`src/rtl/shared_mem_pkg.sv`:
```
// shared_mem_pkg: request record and arbiter FSM states shared by the memory arbiter.
package shared_mem_pkg;
  typedef struct packed {
    logic        we;
    logic [3:0]  mask;
    logic [31:0] addr;
    logic [31:0] wdata;
  } mem_req_t;
  typedef enum logic [1:0] {IDLE, ACCESS, WAIT, RESP} arb_state_e;
endpackage

```
`src/rtl/rr_arbiter.sv`:
```
// rr_arbiter: combinational round-robin pick of the first requester at or after ptr.
module rr_arbiter #(
  parameter int N = 2,
  localparam int IW = N > 1 ? $clog2(N) : 1
) (
  input  logic [N-1:0]  req,
  input  logic [IW-1:0] ptr,
  output logic [N-1:0]  gnt,
  output logic [IW-1:0] gnt_idx
);
  always_comb begin
    gnt = '0;
    gnt_idx = '0;
    // scanning from the far end lets the closest requester overwrite earlier picks
    for (int k = N - 1; k >= 0; k--) begin
      if (req[(int'(ptr) + k) % N]) begin
        gnt = '0;
        gnt[(int'(ptr) + k) % N] = 1'b1;
        gnt_idx = IW'((int'(ptr) + k) % N);
      end
    end
  end
endmodule

```
`src/rtl/shared_mem_arbiter.sv`:
```
// shared_mem_arbiter: round-robin sharing of one single-port data memory among cores,
// one transaction at a time, with a one-cycle response pulse to the winner.
module shared_mem_arbiter
  import shared_mem_pkg::*;
#(
  parameter int NUM_CORES = 2,
  parameter int MEM_AW    = 10,
  parameter int MEM_LAT   = 1
) (
  input  logic                    clk,
  input  logic                    rst,
  input  logic [NUM_CORES-1:0]    req_valid,
  input  logic [NUM_CORES-1:0]    req_we,
  input  logic [NUM_CORES*4-1:0]  req_mask,
  input  logic [NUM_CORES*32-1:0] req_addr,
  input  logic [NUM_CORES*32-1:0] req_wdata,
  output logic [NUM_CORES-1:0]    req_ready,
  output logic [NUM_CORES-1:0]    rsp_valid,
  output logic [31:0]             rsp_rdata,
  output logic                    mem_en,
  output logic                    mem_we,
  output logic [3:0]              mem_mask,
  output logic [MEM_AW-1:0]       mem_addr,
  output logic [31:0]             mem_wdata,
  input  logic [31:0]             mem_rdata
);
  localparam int IW = NUM_CORES > 1 ? $clog2(NUM_CORES) : 1;
  localparam int CW = MEM_LAT > 1 ? $clog2(MEM_LAT) : 1;
  arb_state_e state, state_n;
  logic [IW-1:0] rr_ptr, g, gnt_idx;
  logic [NUM_CORES-1:0] gnt;
  logic [CW-1:0] cnt;
  logic [31:0] rdata_q;
  mem_req_t req_q, sel;
  logic unused_addr;
  rr_arbiter #(.N(NUM_CORES)) u_rr (
    .req(req_valid),
    .ptr(rr_ptr),
    .gnt(gnt),
    .gnt_idx(gnt_idx)
  );
  assign sel = '{
    we:    req_we[gnt_idx],
    mask:  req_mask[4*gnt_idx +: 4],
    addr:  req_addr[32*gnt_idx +: 32],
    wdata: req_wdata[32*gnt_idx +: 32]
  };
  always_comb begin
    state_n = state == IDLE   ? (|req_valid ? ACCESS : IDLE) :
              state == ACCESS ? WAIT :
              state == WAIT   ? (cnt == '0 ? RESP : WAIT) : IDLE;
  end
  always_ff @(posedge clk or posedge rst) begin
    if (rst) begin
      state   <= IDLE;
      rr_ptr  <= '0;
      g       <= '0;
      req_q   <= '0;
      cnt     <= '0;
      rdata_q <= '0;
    end else begin
      state <= state_n;
      if (state == IDLE && |req_valid) begin
        g     <= gnt_idx;
        req_q <= sel;
      end
      if (state == ACCESS) cnt <= CW'(MEM_LAT - 1);
      if (state == WAIT) begin
        cnt <= cnt - 1'b1;
        if (cnt == '0) rdata_q <= req_q.we ? '0 : mem_rdata;
      end
      if (state == RESP) rr_ptr <= (g == IW'(NUM_CORES - 1)) ? '0 : g + 1'b1;
    end
  end
  // grant is combinational off req_valid, so it must also be silenced while reset is held
  assign req_ready = (state == IDLE && !rst) ? gnt : '0;
  assign rsp_valid = state == RESP ? NUM_CORES'(1) << g : '0;
  assign rsp_rdata = state == RESP ? rdata_q : '0;
  assign mem_en    = state == ACCESS;
  assign mem_we    = mem_en & req_q.we;
  assign mem_mask  = mem_en ? req_q.mask : '0;
  assign mem_addr  = mem_en ? req_q.addr[MEM_AW+1:2] : '0;
  assign mem_wdata = mem_en ? req_q.wdata : '0;
  assign unused_addr = ^{req_q.addr[31:MEM_AW+2], req_q.addr[1:0]};
endmodule

```
`config.mk`:
```
export PLATFORM = asap7
export DESIGN_NAME = shared_mem_arbiter
export DESIGN_NICKNAME = d
export VERILOG_FILES = /design/src/rtl/shared_mem_pkg.sv /design/src/rtl/rr_arbiter.sv /design/src/rtl/shared_mem_arbiter.sv
export SDC_FILE = /design/constraint.sdc
export NUM_CORES = 1
export LEC_CHECK = 0
export BUFFER_PORTS_ARGS = -buffer_cell BUFx2_ASAP7_75t_R
export CAP_MARGIN = 5
export CORE_MARGIN = 1
export CORE_UTILIZATION = 25
export CORNER = TC
export DETAILED_ROUTE_END_ITERATION = 6
export MAX_ROUTING_LAYER = M5
export PLACE_DENSITY = 0.57
export RECOVER_POWER = 100
export SLEW_MARGIN = 5
export SYNTH_ARGS = -nofsm -noshare
export SYNTH_HDL_FRONTEND = slang
export SYNTH_SLANG_ARGS = --single-unit
```
`constraint.sdc`:
```
# times in ps, capacitances in fF
create_clock -name clk -period 860 [get_ports clk]
set_clock_uncertainty 10 [all_clocks]
set_input_delay 86 -clock clk [delete_from_list [all_inputs] [get_ports clk]]
set_output_delay 86 -clock clk [all_outputs]
set_load 0.5 [all_outputs]
```
Word-level counts from Yosys, hierarchy flattened
Cells that the tools add are included.
- shift-type cells: 4
- $add $sub $neg: 3
- magnitude comparators: 5
- multiplexer cells: 30
- bitwise logic cells: 3
- equal/unequal tests: 3
- reduce and logical (&&, ||, !) cells: 9
- operator list (cell ; number):
    2-to-1 mux 32 bit ; 3
    indexed part select 64 x 7 -> 12 bit ; 1
    indexed part select 64 x 7 -> 32 bit ; 1
    2-to-1 mux 1 bit ; 16
    2-to-1 mux 2 bit ; 7
    2-to-1 mux 10 bit ; 1
    indexed part select 8 x 4 -> 4 bit ; 1
    == test 2 bit (second input constant) ; 2
    logical AND 1 bit ; 4
    < comparator 1 x 2 -> 1 bit (second input constant) ; 2
    2-to-1 mux 4 bit ; 1
    < comparator 2 x 3 -> 1 bit (second input constant) ; 1
    adder 1 bit (second input constant) ; 2
    demux 1 bit (select 1 bit) ; 2
    == test 2 x 1 -> 1 bit (second input constant) ; 1
    greater-or-equal comparator 2 x 1 -> 1 bit (second input constant) ; 1
    logical NOT 2 bit ; 1
    AND reduction 2 bit ; 1
    nonzero test 2 bit ; 1
    OR reduction 2 bit ; 1
    left shift 1 x 1 -> 2 bit (first input constant) ; 1
    bitwise AND 1 bit ; 1
    bitwise AND 1 bit (first input constant) ; 1
    greater-or-equal comparator 1 bit (second input constant) ; 1
    3 further kinds ; 3
- flip-flop bits (word level): 86
- output and inout port bits: 84
- bits of input ports: 174
- logic and storage cells: 66

Logic depth before layout (Yosys ltp)
Gate-level depths: netlist of run 1.
- depth after elaboration: 9
- gate-level depth with buffers: 6
- gate-level depth less buffers: 3

Cells and area by module
Synthesis of run 1 repeated with hierarchy kept, for this count alone.
- cells, all modules: 523
- area, all modules: 71.457 µm²
- modules (own cells, without submodules) (module ; area each (µm²) ; sequential area each (µm²) ; times used ; cells each):
    shared_mem_arbiter ; 71.107 ; 31.843 ; 1 ; 519
    rr_arbiter ; 0.350 ; 0.000 ; 1 ; 4

Worst setup path before layout of run 1
No wires, ideal clock.
- path kind: input to output
- from: input rst
- to: output req_ready[1]
- slack: 338.2 ps
- stages: 2
- buffers on the path: 0
- required time: 764.0 ps
- data arrival time: 425.8 ps
- cell sequence: INVx1 > AND4x1
- word-level cells in the longest chain between the ends: 3
- RTL lines (item ; line ; source):
    start, declared ; shared_mem_arbiter.sv:11 ; input logic rst,
    logical NOT 1 bit ; shared_mem_arbiter.sv:76 ; assign req_ready = (state == IDLE && !rst) ? gnt : '0;
    logical AND 1 bit ; shared_mem_arbiter.sv:76 ;
    2-to-1 mux 2 bit ; shared_mem_arbiter.sv:76 ;
    end, declared ; shared_mem_arbiter.sv:17 ; output logic [NUM_CORES-1:0] req_ready,
Every way passes these cells.

Worst setup path in the final report of run 1
Same ends and word-level chain as after synthesis.

==> results.toml, run 1 <==
[run_status]
status = "finished with violations"
violations = "slew limit"

[setup_path]
slowest_stage = "INVx1"
endpoint_kind = "output port"
crit_required_ps = 764
cp_common_cell = "BUFx2"
path_delay_family = "buffers and inverters"
critical_path_class = "input pin to output port"
crit_chain = "BUFx2 > INVx1 > AND4x1 > BUFx2"
slowest_delay_ps = 140
timing.critical_path.buf_inv = 3
cp-start-kind = "input pin"
worstPathArrival_ps = 360
critical_path.max_fanout = 40

[sta]
relSlewSlack_pct = -14.3
slew_violations = 41
final.min_clock_period_ps = 456
rsz0062_at_grt = "false"
worst_pin_slew_ps = 366
fmax_ghz = 2.19
hold_slack_ps = 22.2
period_share_pct = 53.1
hold_violations = 0
setup_tns_ps = 0
setup_violations = 0

[placement]
place_area_um2 = 95.7
port_buffers = 213
gp_congestion = 0.569
post-dp-hpwl_um = 1450

[detailed_routing]
via_count = 5949
totalWireLength_um = 2080
drt-initial-drc-count = 82
dr.pass1.iters = 4
drc = 0
avgRoutedWirePerCell_um = 2.25
ant_nets = 0
via_per_inst = 6.42

[floorplanning]
std_cell_rows = 64
die_y_um = 19.5
die_x_um = 19.5
die_area_um2 = 382
coreArea_um2 = 302
start_util_pct = 25.5
ioPinCount = 258

[pwr]
p_clk_share_pct = 12.0
peakVddDrop_uv = 2510
pwr-share-seq_pct = 38.9
p_sw_share_pct = 42.6
internal-power_w = 0.000369
power.leakage_nw = 67.3
cellPowerDensity_nw_per_um2 = 6610
p_comb_share_pct = 49.2
power.switching_w = 0.000274

[layout]
drive_gt1_share_pct = 37.0
multi_input_area_um2 = 39.7
design_area_um2 = 97.4
antenna_cells = 0
area_growth_pct = 26.5
nNetsFinal = 967
regArea_um2 = 31.8
fillCellCount = 1499

[yosys]
synth_top_cell_by_area = "DFFASRHQNx1"
synth.top_cell.area_share_pct = 41.4
yosysSeqAreaShare_pct = 41.4
synth_cell_types = 23
synth-main-ff-cell = "DFFASRHQNx1"
synthTopCellsByCount = "DFFASRHQNx1, NAND2x1, NOR2x1, OAI21x1, OA21x2"
synth_most_common_cell = "DFFASRHQNx1"
async_reset_ff_share_pct = 100
synth.area.top_cells = "DFFASRHQNx1, OAI21x1, NAND2x1"
syn_area_per_cell_um2 = 0.145
synthCells = 532
yosys_warnings = 1
syn_area_um2 = 77.0
ys_ff_latch = 84

[global_routing]
grt-ovfl-total = 0
grt_pass1_wl_um = 3190
grtUsageTotal_pct = 8.63
grt_max_degree = 62
grt_pass1_vias = 5741

[clock_tree]
cts_buffers = 9
cts_setup_buffers = 0
cts_max_path_buffers = 2
cts_root_buf = "BUFx4"
clkLatencyLatePin_ps = 67
cts_tree = "done"
cts_hold_buf = 0
clock-sinks = 84
htree_levels = 3
cts_resized = 0
cts.clk_slew.worst_paths_ps = 29

[job]
cap_violations = 0

[hold_path]
hp-class = "input pin to register"
-- registers in the layout (all words and copies together), names as in the netlist --
signal and cells:
g 1, req_q 47, state 2, rr_ptr 1
rdata_q 32, cnt 1
-- area by class of cell --
class	count	area share, %
Clock buffer	14	1.69
Tap cell	128	3.83
Inverter	6	0.284
Tie cell	84	3.77
Sequential cell	84	32.7
Clock inverter	2	0.180
Multi-Input combinational cell	385	40.8
Timing Repair Buffer	223	16.8
-- through the flow --
step                worst slack, ps  instances  power (W)  util [%]
CTS                             408        926   0.000653      32.3
detailed placement              450        910   0.000577      31.7
global placement                451        910   0.000575      31.7
global route                    374        926   0.000676      32.2
floorplan                       338        615   0.000516         -
finish                          404        926   0.000644      32.2
-- cells by family after synthesis --
kind of cell | count (synthesis) | share of synthesized area [%]
and+or+nand+nor | 204 | 23.3
DFF | 84 | 41.4
xor gates and xnor gates | 2 | 0.417
AOI/OAI and AO/OA | 179 | 28.0
other | 1 | 0.0568
buffers and inverters | 62 | 6.89
-- worst register-to-register path: stages, from the launching register on --
cell	delay, ps
DFFASRHQNx1	88
AND2x2	43
OAI21x1	80
BUFx2	116
AOI22x1	62
-- routing by layer --
layer  wire [µm]  up-vias  GRT usage (%)
M1             -     2240              -
M2           831     3241           15.1
M3           876      365           11.5
M5           112        0           2.49
M7             0        -              -
M4           263      103           3.78
M6             0        0              -
-- final timing paths --
path	from	endpoint	slack, ps	cells after the start
setup / recovery	rst	req_ready[1]	404	4
hold / removal	req_wdata[1]	req_q[1]	22	3
setup reg to reg	state[0]	req_q[3]	440	4
hold reg to reg	req_q[68]	req_q[68]	47	1
max in group asynchronous	rst	req_q[6]	528	3
min in group asynchronous	rst	rdata_q[2]	90	2
-- power groups by stage --
stage / sequential (W) / clock (W) / combinational (W)
finish: 0.000250 / 0.0000769 / 0.000316
global route: 0.000255 / 0.0000837 / 0.000337
CTS: 0.000251 / 0.0000802 / 0.000322
detailed placement: 0.000255 / 0 / 0.000321
global placement: 0.000254 / 0 / 0.000320
floorplan: 0.000247 / 0 / 0.000269
-- cells in the final DEF (no fill, tap or decap), types with 2 or more instances in the layout --
master         n
NOR2x1        81
OR2x2          2
BUFx3          5
DFFASRHQNx1   84
OAI21x1       81
AOI22x1       47
TIEHIx1       84
BUFx10         2
XOR2x2         2
OA21x2        48
AND2x2         2
INVx4          2
AND3x1         2
BUFx4          9
OR3x1         33
NAND2x1       83
BUFx2        220
INVx1          5
No activity file was read; power rests on OpenSTA's default activity.
==> inputs of run 2 (changes only) <==
--- a/config.mk
+++ b/config.mk
@@ -5,6 +5,7 @@
 export SDC_FILE = /design/constraint.sdc
 export NUM_CORES = 1
 export LEC_CHECK = 0
+export ABC_AREA = 1
 export BUFFER_PORTS_ARGS = -buffer_cell BUFx2_ASAP7_75t_R
 export CAP_MARGIN = 5
 export CORE_MARGIN = 1
==> constraint.sdc (replaced) <==
# times in ps, capacitances in fF
create_clock -name clk -period 440 [get_ports clk]
set_clock_uncertainty 10 [all_clocks]
set_input_delay 44 -clock clk [delete_from_list [all_inputs] [get_ports clk]]
set_output_delay 44 -clock clk [all_outputs]
set_load 0.5 [all_outputs]
==> run 2 against run 1 <==
  * The flow still finishes with violations (slew limit)
  * Via count is 13% higher
  * Flip-flop and latch count stayed put
  * Combinational power grew to 2.5 times the previous value
  * Sequential share of layout area is 4.5 points lower
  * Wire length is 3.6% higher
  * Critical path type is now register to register
  * Critical endpoint is now req_q[31]
  * Largest cell class unchanged
  * Highest routed layer unchanged
==> results.toml, run 2 <==
[floorplanning]
die_area_um2 = 380
die_x_um = 19.5
ioPinCount = 258
std_cell_rows = 64
die_y_um = 19.5
coreArea_um2 = 301
start_util_pct = 25.4

[layout]
nNetsFinal = 1210
final_common_cell = "BUFx2"
reg_top3 = "req_q x47, rdata_q x32, state x2"
area_growth_pct = 47.6
largest_register_ffs = 47
drive_gt1_share_pct = 44.9
antenna_cells = 0
mostFrequentLayoutCells = "BUFx2, OAI21x1, NAND2x1, NOR2x1"
largest_register = "req_q"

[yosys]
ys_ff_latch = 84
synth.area.top_cells = "DFFASRHQNx1, OAI21x1, NAND2x1"
synthCells = 568
synth_most_common_cell = "OAI21x1"
synth-main-ff-cell = "DFFASRHQNx1"
syn_area_per_cell_um2 = 0.135
yosysSeqAreaShare_pct = 41.6
synth_top_cell_by_area = "DFFASRHQNx1"
async_reset_ff_share_pct = 100
synth.top_cell.area_share_pct = 41.6
synth_cell_types = 16
syn_area_um2 = 76.5
synthTopCellsByCount = "OAI21x1, NAND2x1, DFFASRHQNx1, NOR2x1, INVx1"
yosys_warnings = 1

[clock_tree]
clock-sinks = 84
clkLatencyLatePin_ps = 65
cts_buffers = 9
cts_max_path_buffers = 2
htree_levels = 3
cts_root_buf = "BUFx4"
cts.clk_slew.worst_paths_ps = 28
cts_resized = 0
cts_tree = "done"

[pwr]
power.switching_w = 0.000611
peakVddDrop_uv = 4150
p_sw_share_pct = 44.0
cellPowerDensity_nw_per_um2 = 12300
power_w = 0.00139
power.leakage_nw = 78.6
internal-power_w = 0.000777
p_clk_share_pct = 10.5
p_comb_share_pct = 57.2
pwr-share-seq_pct = 32.3

[global_routing]
grt_pass1_vias = 6507
m4_usage_pct = 3.00
grt_most_used_layer = "M2"
grt_pass1_wl_um = 3350
grtUsagem2_pct = 14.3
grtUsagem3_pct = 13.9
grtUsageTotal_pct = 8.97
grt-ovfl-total = 0
grt_max_degree = 63

[setup_path]
crit_required_ps = 479
cp_common_cell = "NAND2x1"
critical_path.max_fanout = 32
cp-start-kind = "register"
slowest_stage = "INVx1"
slowest_delay_ps = 98
critical_path_class = "register to register"
endpoint_kind = "register"
crit_chain = "NAND2x1 > NOR2x1 > INVx1 > BUFx10 > NAND2x1 > OAI21x1 > BUFx2"
worstPathArrival_ps = 434

[placement]
gp_congestion = 0.566
post-dp-hpwl_um = 1420
port_buffers = 213

[sta]
relSlewSlack_pct = -7.82
setup_tns_ps = 0
hold_violations = 0
rsz0062_at_grt = "false"
period_share_pct = 89.7
slew_violations = 63
final.min_clock_period_ps = 395
fmax_ghz = 2.53
worst_pin_slew_ps = 345
setup_violations = 0

[detailed_routing]
drt-initial-drc-count = 79
ant_nets = 0
via_per_inst = 5.74
totalWireLength_um = 2160
via_count = 6710
drc = 0
avgRoutedWirePerCell_um = 1.85
dr.pass1.iters = 3

[job]
cap_violations = 0

[run_status]
status = "finished with violations"
violations = "slew limit"

[hold_path]
hp-class = "input pin to register"
-- run 2: cell count changes in the layout (fill, tap and decap cells not counted), sizes merged, moves of 2 or more --
cell / previous run / this run
AND2: 2 / 32
AOI21: 1 / 48
AOI22: 47 / 0
BUF: 237 / 430
INV: 8 / 61
NAND2: 83 / 86
NOR2: 81 / 85
OA21: 48 / 0
OAI21: 81 / 128
OR2: 2 / 0
OR3: 33 / 0
XOR2: 2 / 0
-- run 2: kinds of logic after synthesis --
logic type      count (synthesis)  share of synthesized area [%]
flops                          84                           41.6
buf+inv                       101                           7.72
simple gates                  205                           23.6
other cells                     1                         0.0572
compound gates                177                           27.0
-- run 2: per-stage QoR --
| step | setup WS (ps) | cells | cell area [µm²] | hold slack [ps] | util [%] |
|---|---|---|---|---|---|
| floorplan | 22.9 | 651 | 80.1 | 38.3 | - |
| global placement | 115 | 961 | 97.4 | 46.9 | 32.3 |
| detailed placement | 114 | 961 | 97.4 | 47.1 | 32.3 |
| CTS | 72.0 | 1137 | 111 | 0.0100 | 36.8 |
| global route | 32.6 | 1169 | 113 | 0.141 | 37.5 |
| finish | 45.3 | 1169 | 113 | 4.61 | 37.5 |
-- run 2: worst max-delay path: cells and delay by family, from the launching register on --
kind,cells,cell delay (ps)
buffers and inverters,3,186
AND/OR/NAND/NOR,3,82
flip-flops,1,75
AO/OA/AOI/OAI,1,10
-- run 2: timing repair --
action / 4_1_cts / 5_1_grt
setup buffers: 0 / 0
hold buffers: 160 / 32
hold endpoints to repair: 69 / 32
-- run 2: metal layers --
metal  share of wire [%]  routed length [µm]
M2                    36                 787
M3                    48                1040
M4                    10                 215
M5                   5.5                 118
M6                     0                   0
M7                     0                   0
-- run 2: final timing paths --
kind                                from     endpoint  slack (ps)  depth (start not counted)
hold / removal             mem_rdata[26]  rdata_q[26]           5                          4
max in group asynchronous            rst    req_q[21]         252                          4
setup / recovery                state[1]    req_q[31]          45                          7
setup reg to reg                state[1]    req_q[31]          45                          7
min in group asynchronous            rst       rr_ptr          14                          3
hold reg to reg                      cnt          cnt          46                          1
-- run 2: power groups by stage --
stage	clock network, W	registers [W]	logic [W]
detailed placement	0	0.000456	0.000685
global route	0.000159	0.000456	0.000841
finish	0.000146	0.000448	0.000793
floorplan	0	0.000450	0.000542
global placement	0	0.000453	0.000686
CTS	0.000152	0.000449	0.000792
-- run 2: final cells by class --
cell class / count / area (µm²)
clock buffers: 12 / 1.37
clock inverters: 4 / 0.379
fillers: 1536 / 188
inverters: 57 / 2.52
multi-input cells: 382 / 38.6
flip-flops and latches: 84 / 31.8
well taps: 128 / 3.73
tie cells: 84 / 3.67
repair buffers: 418 / 30.8
